===== src/rtl/rs422_test_ctrl_if.sv =====
// rs422_test_ctrl_if: control, checker handshake and statistics bundle for the rs422 test sequencer.
interface rs422_test_ctrl_if;
  logic        test_en;
  logic        test_abort;
  logic        RS422_START;
  logic        RS422_FINISH;
  logic [31:0] RS422_ERROR;
  logic        test_busy;
  logic        test_done;
  logic        test_pass;
  logic        timeout_flag;
  logic [15:0] run_cnt;
  logic [31:0] err_last;
  logic [31:0] err_max;
  logic [39:0] err_total;
  modport master (
    input  test_en, test_abort, RS422_FINISH, RS422_ERROR,
    output RS422_START, test_busy, test_done, test_pass, timeout_flag,
           run_cnt, err_last, err_max, err_total
  );
  modport slave (
    output test_en, test_abort, RS422_FINISH, RS422_ERROR,
    input  RS422_START, test_busy, test_done, test_pass, timeout_flag,
           run_cnt, err_last, err_max, err_total
  );
endinterface


===== src/rtl/rs422_test_ctrl.sv =====
// rs422_test_ctrl: runs the rs422 loopback BER checker RUN_NUM times, gathers error statistics
// and reports a pass/fail verdict against ERR_THRESH.
module rs422_test_ctrl #(
  parameter int RUN_NUM     = 16,
  parameter int TIMEOUT_CYC = 1000000,
  parameter int GAP_CYC     = 16,
  parameter int ERR_THRESH  = 0
) (
  input logic sys_clk,
  input logic sys_rst,
  rs422_test_ctrl_if.master io
);
  localparam int GW = $clog2(GAP_CYC + 1);
  localparam int TW = $clog2(TIMEOUT_CYC + 1);
  typedef enum logic [4:0] {
    IDLE  = 5'b00001,
    GAP   = 5'b00010,
    START = 5'b00100,
    WAIT  = 5'b01000,
    DONE  = 5'b10000
  } state_t;
  state_t st;
  logic [GW-1:0] gap_cnt;
  logic [TW-1:0] to_cnt;
  logic finish_d, aborted, fin_edge, gap_ok, to_hit, last_run, abort_now;
  logic [40:0] sum;
  always_comb begin
    fin_edge  = io.RS422_FINISH && !finish_d;
    gap_ok    = gap_cnt >= GW'(GAP_CYC - 1);
    to_hit    = to_cnt == TW'(TIMEOUT_CYC - 1);
    last_run  = (io.run_cnt + 16'd1) == 16'(RUN_NUM);
    abort_now = io.test_abort && (st == GAP || st == START || st == WAIT);
    sum       = {1'b0, io.err_total} + {9'd0, io.RS422_ERROR};
  end
  always_ff @(posedge sys_clk or posedge sys_rst) begin
    if (sys_rst) begin
      st              <= IDLE;
      gap_cnt         <= '0;
      to_cnt          <= '0;
      finish_d        <= 1'b0;
      aborted         <= 1'b0;
      io.RS422_START  <= 1'b0;
      io.test_busy    <= 1'b0;
      io.test_done    <= 1'b0;
      io.test_pass    <= 1'b0;
      io.timeout_flag <= 1'b0;
      io.run_cnt      <= '0;
      io.err_last     <= '0;
      io.err_max      <= '0;
      io.err_total    <= '0;
    end else begin
      finish_d       <= io.RS422_FINISH;
      io.RS422_START <= 1'b0;
      io.test_done   <= 1'b0;
      if (abort_now) begin
        st           <= DONE;
        aborted      <= 1'b1;
        io.test_done <= 1'b1;
      end else begin
        case (st)
          IDLE: if (io.test_en) begin
            st              <= GAP;
            io.test_busy    <= 1'b1;
            io.run_cnt      <= '0;
            io.err_last     <= '0;
            io.err_max      <= '0;
            io.err_total    <= '0;
            io.test_pass    <= 1'b0;
            io.timeout_flag <= 1'b0;
            aborted         <= 1'b0;
            finish_d        <= 1'b0;
            gap_cnt         <= '0;
          end
          // the checker restarts on any START seen while idle, so wait for FINISH to drop
          GAP: if (gap_ok && !io.RS422_FINISH) begin
            st             <= START;
            io.RS422_START <= 1'b1;
          end else if (!gap_ok) gap_cnt <= gap_cnt + 1'b1;
          START: begin
            to_cnt <= '0;
            st     <= WAIT;
          end
          WAIT: begin
            to_cnt <= to_cnt + 1'b1;
            if (fin_edge) begin
              io.err_last  <= io.RS422_ERROR;
              io.err_max   <= io.RS422_ERROR > io.err_max ? io.RS422_ERROR : io.err_max;
              io.err_total <= sum[40] ? '1 : sum[39:0];
              io.run_cnt   <= io.run_cnt + 16'd1;
              st           <= last_run ? DONE : GAP;
              io.test_done <= last_run;
              gap_cnt      <= '0;
            end else if (to_hit) begin
              io.timeout_flag <= 1'b1;
              io.test_done    <= 1'b1;
              st              <= DONE;
            end
          end
          DONE: begin
            io.test_pass <= !io.timeout_flag && !aborted && (io.err_total <= 40'(ERR_THRESH));
            io.test_busy <= 1'b0;
            st           <= IDLE;
          end
          default: begin
            io.test_busy <= 1'b0;
            st           <= IDLE;
          end
        endcase
      end
    end
  end
endmodule


===== src/flat_wrapper.sv =====
// flat-port wrapper written by rule: the top's interface ports become plain ports
module rs422_test_ctrl_flat 
#(
  parameter int RUN_NUM     = 16,
  parameter int TIMEOUT_CYC = 1000000,
  parameter int GAP_CYC     = 16,
  parameter int ERR_THRESH  = 0
)
  (sys_clk, sys_rst, io_test_en, io_test_abort, io_RS422_FINISH, io_RS422_ERROR, io_RS422_START, io_test_busy, io_test_done, io_test_pass, io_timeout_flag, io_run_cnt, io_err_last, io_err_max, io_err_total);
  rs422_test_ctrl_if io_i ();
  input logic sys_clk;
  input logic sys_rst;
  input wire logic [$bits(io_i.test_en)-1:0] io_test_en;
  input wire logic [$bits(io_i.test_abort)-1:0] io_test_abort;
  input wire logic [$bits(io_i.RS422_FINISH)-1:0] io_RS422_FINISH;
  input wire logic [$bits(io_i.RS422_ERROR)-1:0] io_RS422_ERROR;
  output wire logic [$bits(io_i.RS422_START)-1:0] io_RS422_START;
  output wire logic [$bits(io_i.test_busy)-1:0] io_test_busy;
  output wire logic [$bits(io_i.test_done)-1:0] io_test_done;
  output wire logic [$bits(io_i.test_pass)-1:0] io_test_pass;
  output wire logic [$bits(io_i.timeout_flag)-1:0] io_timeout_flag;
  output wire logic [$bits(io_i.run_cnt)-1:0] io_run_cnt;
  output wire logic [$bits(io_i.err_last)-1:0] io_err_last;
  output wire logic [$bits(io_i.err_max)-1:0] io_err_max;
  output wire logic [$bits(io_i.err_total)-1:0] io_err_total;
  assign io_i.test_en = io_test_en;
  assign io_i.test_abort = io_test_abort;
  assign io_i.RS422_FINISH = io_RS422_FINISH;
  assign io_i.RS422_ERROR = io_RS422_ERROR;
  assign io_RS422_START = io_i.RS422_START;
  assign io_test_busy = io_i.test_busy;
  assign io_test_done = io_i.test_done;
  assign io_test_pass = io_i.test_pass;
  assign io_timeout_flag = io_i.timeout_flag;
  assign io_run_cnt = io_i.run_cnt;
  assign io_err_last = io_i.err_last;
  assign io_err_max = io_i.err_max;
  assign io_err_total = io_i.err_total;
  rs422_test_ctrl #(.RUN_NUM(RUN_NUM), .TIMEOUT_CYC(TIMEOUT_CYC), .GAP_CYC(GAP_CYC), .ERR_THRESH(ERR_THRESH)) u_core (.sys_clk(sys_clk), .sys_rst(sys_rst), .io(io_i));
endmodule

===== config.mk =====
export PLATFORM = ihp-sg13g2
export DESIGN_NAME = rs422_test_ctrl_flat
export DESIGN_NICKNAME = d
export VERILOG_FILES = /design/src/rtl/rs422_test_ctrl_if.sv /design/src/rtl/rs422_test_ctrl.sv /design/src/flat_wrapper.sv
export SDC_FILE = /design/constraint.sdc
export NUM_CORES = 1
export LEC_CHECK = 0
export CAP_MARGIN = 20
export CORE_ASPECT_RATIO = 1.1
export CORE_UTILIZATION = 43
export CTS_BUF_LIST = sg13g2_buf_4 sg13g2_buf_8 sg13g2_buf_16
export DETAILED_ROUTE_END_ITERATION = 12
export DONT_BUFFER_PORTS = 1
export HOLD_SLACK_MARGIN = 0.12
export PLACE_DENSITY = 0.6
export SETUP_SLACK_MARGIN = 0.4
export SYNTH_ARGS = -nofsm -noshare
export SYNTH_HDL_FRONTEND = slang
export SYNTH_SLANG_ARGS = --single-unit

===== constraint.sdc =====
create_clock -name sys_clk -period 3.5 [get_ports sys_clk]
set_clock_uncertainty 0.05 [all_clocks]
set_input_delay 0.35 -clock sys_clk [delete_from_list [all_inputs] [get_ports sys_clk]]
set_output_delay 0.35 -clock sys_clk [all_outputs]
set_load 0.03 [all_outputs]

==> metrics.md, run 1 <==
| Metric | Value |
|---|---|
| Status | finished, violations left |
| Violated checks | max-fanout violations |
| Vias | 9482 |
| Metal4 Routed Length | 1.78 mm |
| Worst Max-Slew Pin Slew | 708 ps |
| Slew HR | 71.8% |
| Layout Nets | 1432 |
| Crit path capture type | flip-flop |
| Fin crit share | 80.2% |
| Total grt overflow | 0 |
| Mapped Cells | 1340 |
| Post-route ant nets | 0 |
| Peak supply drop | 16600 uV |
| CTS tree | built |
| Gr usage total | 9.73% |
| Avg Cell Area, Syn | 14.2 sq um |
| Drt wl/cell | 31.9 um |
| Final setup fails | 0 |
| GP Congestion | 0.498 |
| Layout cell share with drive strength beyond 1 | 6.45% |
| Num ports | 162 |
| Num rows | 57 |
| Final Routed Wirelength | 44.5 mm |
| Max Clock Freq | 356 MHz |
| Multi-input logic area | 9190 sq um |
| Fin Setup TNS | 0 ps |
| Pre-antenna DRT Iters | 5 |
| Critical setup path kind | reg -> reg |
| RSZ-0062 raised after global routing | no |
| #FFs+latches synth | 157 |
| Xor/xnor cell area share of the yosys netlist | 5.89% |
| Synthesized cell area | 19000 sq um |
| Worst skew pair latency | 370 ps |
| Largest net degree at the start of global routing | 17 |
| DIE AREA | 60100 sq um |
| Final HPWL DP | 33.7 mm |
| Metal2 wire length | 22.7 mm |
| Post-placement cell count | 1308 |
| Core outline area | 43000 sq um |
| Post-Syn Nets | 1377 |
| IO buf count | 0 |
| Initial antenna violation count | 0 |
| Overall power | 7.68 mW |
| Synth cell types | 39 |
| Slew Viols, Final | 0 |
| Initial core utilization | 44.1% |
| First-pass GRT wire length | 67.1 mm |
| Required time of the critical path | 3690 ps |
| Pwr/cell area | 379 nW/um^2 |
| Non-Filler Cell Area, Final | 20300 sq um |
| Final Hold Violating Endpoints | 0 |
| Clock root buffer | buf_8 |
| Non-Filler Instances | 1396 |
| Multiplexer share of the synthesized area | 0.296% |
| Critical path fanouts, max | 8 |
| Tap Count | 0 |
| Avg Vias per Cell | 6.79 |
| Fillers | 2610 |
| Die width | 235 um |
| Max_cap viols | 0 |
| Worst min path class | in -> reg |
| Min Tclk post-route | 2810 ps |
| Iteration-0 DRC Markers | 638 |
| Ant. Diodes | 0 |
| FF/Latch Area | 7690 sq um |
| Compound-Gate Fraction of Synth Area | 18.3% |
| Max-fanout violation count | 1 |
| Clk pin slew, worst setup/hold paths | 30 ps |
| Simple-Gate Fraction of Synth Area | 23.9% |
| Crit path from | u_core.io.err_total[0] |
| LEAKAGE | 1520 nW |
| Worst reg2reg startpoint | u_core.io.err_total[0] |
| Cell Area, Placed | 18200 sq um |
| Metal3 wire length | 20.0 mm |
| H-tree levels | 5 |
| Worst Setup Start Kind | flip-flop |
| Min-delay src | io_RS422_ERROR[29] |
| # clock sinks | 157 |
| Die height | 255 um |
| Yosys warns | 1 |
| Total CTS buffers | 49 |
| Seq/Total Area, Yosys | 40.5% |
| Clock tree buffer depth | 3 |
| Vias in the first global route | 9181 |
| Area Growth Syn to Fin | 6.83% |
| DRC | 0 |
| Main combinational cell family by area after synthesis | simple AND/OR/NAND/NOR gates |
| Critical path arrival | 3000 ps |
critical path: stages, from the launching register on:
cell,delay (ps)
dfrbpq_1,330
a21o_1,180
a221oi_1,130
or2_2,200
nand4_1,130
a21oi_2,100
o21ai_1,180
a22oi_1,130
a221oi_1,180
buf_1,160
and4_1,240
nor2b_2,180
buf_1,220
nand2_2,190
nand4_1,90
what timing repair did:
item / 4_1_cts / 5_1_grt
setup buffers: 0 / 1
hold endpoints to repair: 67 / 0
gates resized for setup: 0 / 1
setup endpoints to repair: 0 / 41
hold buffers: 35 / 0
placed cells by master (no fill, tap or decap), drive strengths merged:
cell type / Yosys / final
a21o: 17 / 17
a21oi: 92 / 92
a221oi: 14 / 14
a22oi: 11 / 11
and2: 27 / 27
and3: 8 / 8
and4: 8 / 8
buf: 125 / 143
dfrbpq: 157 / 157
dlygate4sd3: 0 / 35
inv: 113 / 116
mux2: 3 / 3
nand2: 151 / 151
nand2b: 26 / 26
nand3: 81 / 81
nand3b: 5 / 5
nand4: 24 / 24
nor2: 87 / 87
nor2b: 12 / 12
nor3: 26 / 26
nor4: 29 / 29
o21ai: 219 / 219
or2: 17 / 17
or3: 6 / 6
or4: 5 / 5
xnor2: 48 / 48
xor2: 29 / 29
sequential cells by signal, summed over array words and instances (netlist names), 5 cells and up:
name,count
u_core.io.err_total,40
u_core.io.err_last,32
u_core.io.err_max,32
u_core.to_cnt,20
u_core.io.run_cnt,16
u_core.gap_cnt,5
u_core.st,5
where the power goes:
part	total (mW)	internal [mW]	switching [mW]
logic	2.21	0.745	1.46
registers	3.48	2.94	0.545
clock network	1.99	1.36	0.631
routing by layer:
metal / part of all wire (%) / GRT usage, % / up-vias
Metal1: - / - / 4755
Metal2: 51 / 23.3 / 4474
Metal3: 45 / 15.9 / 253
Metal4: 4.0 / 0.401 / 0
Metal5: 0 / 0 / -
cell type report:
type                    instances  area share [%]
inverters                     113            3.06
clock inverters                 3          0.0805
clock buffers                  49            7.42
repair buffers                129            6.19
flip-flops and latches        157            37.9
multi-input cells             945            45.3
worst paths after layout:
path	endpoint	slack, ps	cells past startpoint
max in group asynchronous	u_core.to_cnt[4]	2390	5
min	u_core.io.err_max[29]	140	2
min reg2reg	u_core.gap_cnt[4]	220	1
max reg2reg	u_core.io.err_total[21]	690	14
max	u_core.io.err_total[21]	690	14
min in group asynchronous	u_core.io.run_cnt[10]	290	2
cell families after synthesis:
group	after synthesis
flip-flops	157
buffers and inverters	238
AO/OA/AOI/OAI	353
XOR/XNOR	77
AND/OR/NAND/NOR	512
multiplexers	3
cell usage after synthesis, drive strengths merged:
cell type  instances  area, sq um
a21o              17          216
a21oi             92          949
a221oi            14          203
a22oi             11          119
and2              27          245
and3               8          102
and4               8          120
buf              125         1490
dfrbpq           157         7690
inv              113          619
mux2               3         56.2
nand2            151         1110
nand2b            26          236
nand3             81          735
nand3b             5         63.5
nand4             24          261
nor2              87          631
nor2b             12          112
nor3              26          250
nor4              29          359
o21ai            219         1990
or2               17          158
or3                6         76.2
or4                5         72.6
xnor2             48          697
xor2              29          421
stage by stage:
stage	util (%)	hold slack (ps)	setup WS, ps
after global placement	42.2	217	531
after detailed placement	42.2	220	530
final	47.1	143	695
after CTS	47.1	123	523
after global routing	47.1	129	402
after floorplan	-	204	1110
Note: power is estimated with default switching activity, not from simulation.
==> run 2: changes to the inputs <==
PLACE_DENSITY = 0.62   (was 0.6)
clock period = 2.5 ns   (was 3.5 ns; I/O delays follow)
==> run 2 against run 1 <==
  * The run still ends with max-fanout violations unresolved
  * Worst hold slack worse by 8.1 ps
  * Clock-buffer cell count stayed put
  * Clock power is 41% higher
  * Die area stayed put
  * Register-to-register slack worse by 500 ps
  * Largest power group unchanged
  * Highest routed layer unchanged
==> metrics.md, run 2 (synthesized netlist as in run 1, its figures left out) <==
| Metric | Value |
|---|---|
| Avg Vias per Cell | 6.52 |
| CTS tree | built |
| Tap Count | 0 |
| DRC | 0 |
| Non-Filler Cell Area, Final | 22300 sq um |
| Metal4 Routed Length | 1.58 mm |
| Non-Filler Instances | 1552 |
| Initial core utilization | 44.1% |
| Switching share of total power | 34.0% |
| Most common cell after layout, fill and taps aside | o21ai_1 |
| CP max-delay cell | and4_1 |
| Pwr/cell area | 520 nW/um^2 |
| Core outline area | 43000 sq um |
| Metal3 wire length | 20.5 mm |
| Max-fanout violation count | 1 |
| Layout Nets | 1588 |
| Worst Setup Start Kind | flip-flop |
| Status | finished, violations left |
| Overall power | 11.6 mW |
| Num rows | 57 |
| H-tree levels | 5 |
| Largest net degree at the start of global routing | 17 |
| Clk pwr share | 24.1% |
| Metal2 wire length | 25.1 mm |
| Die width | 235 um |
| Top Registers | u_core.io.err_total (40), u_core.io.err_last (32), u_core.io.err_max (32) |
| Setup ws final | 192 ps |
| Max Clock Freq | 433 MHz |
| Comb pwr share | 36.1% |
| Pre-antenna DRT Iters | 4 |
| Final Hold Violating Endpoints | 0 |
| Most frequent cells in the layout | 219 x o21ai_1, 182 x buf_1, 145 x nand2_1 |
| Top reg by flops | u_core.io.err_total |
| Peak supply drop | 19600 uV |
| Post-placement cell count | 1385 |
| IO buf count | 0 |
| Reg power frac | 39.8% |
| Num ports | 162 |
| Dpl ws | 11.9 ps |
| Layout cell share with drive strength beyond 1 | 13.1% |
| Max FFs per register | 40 |
| Final HPWL DP | 34.6 mm |
| DIE AREA | 60100 sq um |
| Ant. Diodes | 0 |
| Clock root buffer | buf_8 |
| Area Growth Syn to Fin | 17.5% |
| Slew Viols, Final | 0 |
| First-pass GRT wire length | 70.1 mm |
| Critical path arrival | 2510 ps |
| Int Pwr | 7.64 mW |
| Iteration-0 DRC Markers | 564 |
| Drt wl/cell | 30.4 um |
| Die height | 255 um |
| Vias | 10116 |
| Final Routed Wirelength | 47.2 mm |
| Crit path capture type | flip-flop |
| CP peak stage delay | 220 ps |
| Clock tree buffer depth | 3 |
| Worst Max-Slew Pin Slew | 349 ps |
| Min Tclk post-route | 2310 ps |
| Gr usage total | 10.1% |
| Final setup fails | 0 |
| Max_cap viols | 0 |
| Violated checks | max-fanout violations |
| Critical-path cell list | a21o_1 > a221oi_1 > buf_2 > or2_2 > nand4_1 > buf_4 > a21oi_2 > o21ai_1 > a22oi_1 > a221oi_1 > and4_1 > buf_1 > buf_2 > nand3_1 > o21ai_1 > and2_1 |
| GP Congestion | 0.499 |
| Clk pin slew, worst setup/hold paths | 30 ps |
| LEAKAGE | 1430 nW |
| Critical path fanouts, max | 4 |
| Fillers | 2489 |
| Worst skew pair latency | 370 ps |
| RSZ-0062 raised after global routing | yes |
| Fin crit share | 92.3% |
| Initial antenna violation count | 0 |
| Total CTS buffers | 49 |
| Worst min path class | in -> reg |
| Hold WS | 135 ps |
| Total grt overflow | 0 |
| Required time of the critical path | 2700 ps |
| # clock sinks | 157 |
| Post-route ant nets | 0 |
| Final Util | 51.8% |
| Switching Power | 3.94 mW |
| Critical setup path kind | reg -> reg |
| Cell Area, Placed | 18900 sq um |
| Slew HR | 86.1% |
| Fin Setup TNS | 0 ps |
| Vias in the first global route | 9747 |
-- run 2: cell type report --
class                      count  area [sq um]  share of cell area (%)
clock buffer                  49          1500                    6.74
clock inverter                 3          16.3                  0.0732
inverter                     113           628                    2.81
multi-input combinational    945          9350                    41.9
sequential                   157          7720                    34.6
timing repair buffer         285          3090                    13.9
-- run 2: final timing paths --
check | slack (ps) | endpoint | depth (start not counted) | start
setup / recovery | 190 | u_core.io.err_total[39] | 16 | u_core.io.err_total[0]
hold / removal | 130 | u_core.io.err_total[1] | 4 | io_RS422_ERROR[0]
setup reg to reg | 190 | u_core.io.err_total[39] | 16 | u_core.io.err_total[0]
hold reg to reg | 230 | u_core.gap_cnt[4] | 1 | u_core.gap_cnt[4]
max in group asynchronous | 1580 | u_core.io.err_last[22] | 4 | sys_rst
min in group asynchronous | 190 | u_core.io.run_cnt[10] | 2 | sys_rst
-- run 2: timing repair --
| item | 4_1_cts | 5_1_grt |
|---|---|---|
| hold buffers | 38 | 0 |
| endpoints found under the hold margin | 91 | 0 |
| pin swaps | 27 | 55 |
| setup buffers | 48 | 29 |
| resized for setup | 43 | 78 |
| setup endpoints to repair | 105 | 103 |
-- run 2: worst max-delay path: cells and delay by family, from the launching register on --
kind / cells / cell delay (ps)
AOI/OAI and AO/OA: 7 / 890
buffers and inverters: 4 / 390
DFF: 1 / 190
and+or+nand+nor: 5 / 670
-- run 2: layer usage --
layer / track usage [%] / vias up / part of all wire [%]
Metal2: 25.1 / 4805 / 53
Metal3: 16.0 / 246 / 43
Metal4: 0.0859 / 0 / 3.3
Metal5: 0 / - / 0
Metal1: - / 5065 / -
-- run 2: power groups by stage --
stage / sequential [mW] / clock, mW / combinational, mW
floorplan: 4.73 / 0 / 2.53
global placement: 4.62 / 0 / 3.59
detailed placement: 4.63 / 0 / 3.62
CTS: 4.60 / 2.81 / 3.90
global route: 4.66 / 2.93 / 4.58
finish: 4.61 / 2.80 / 4.18
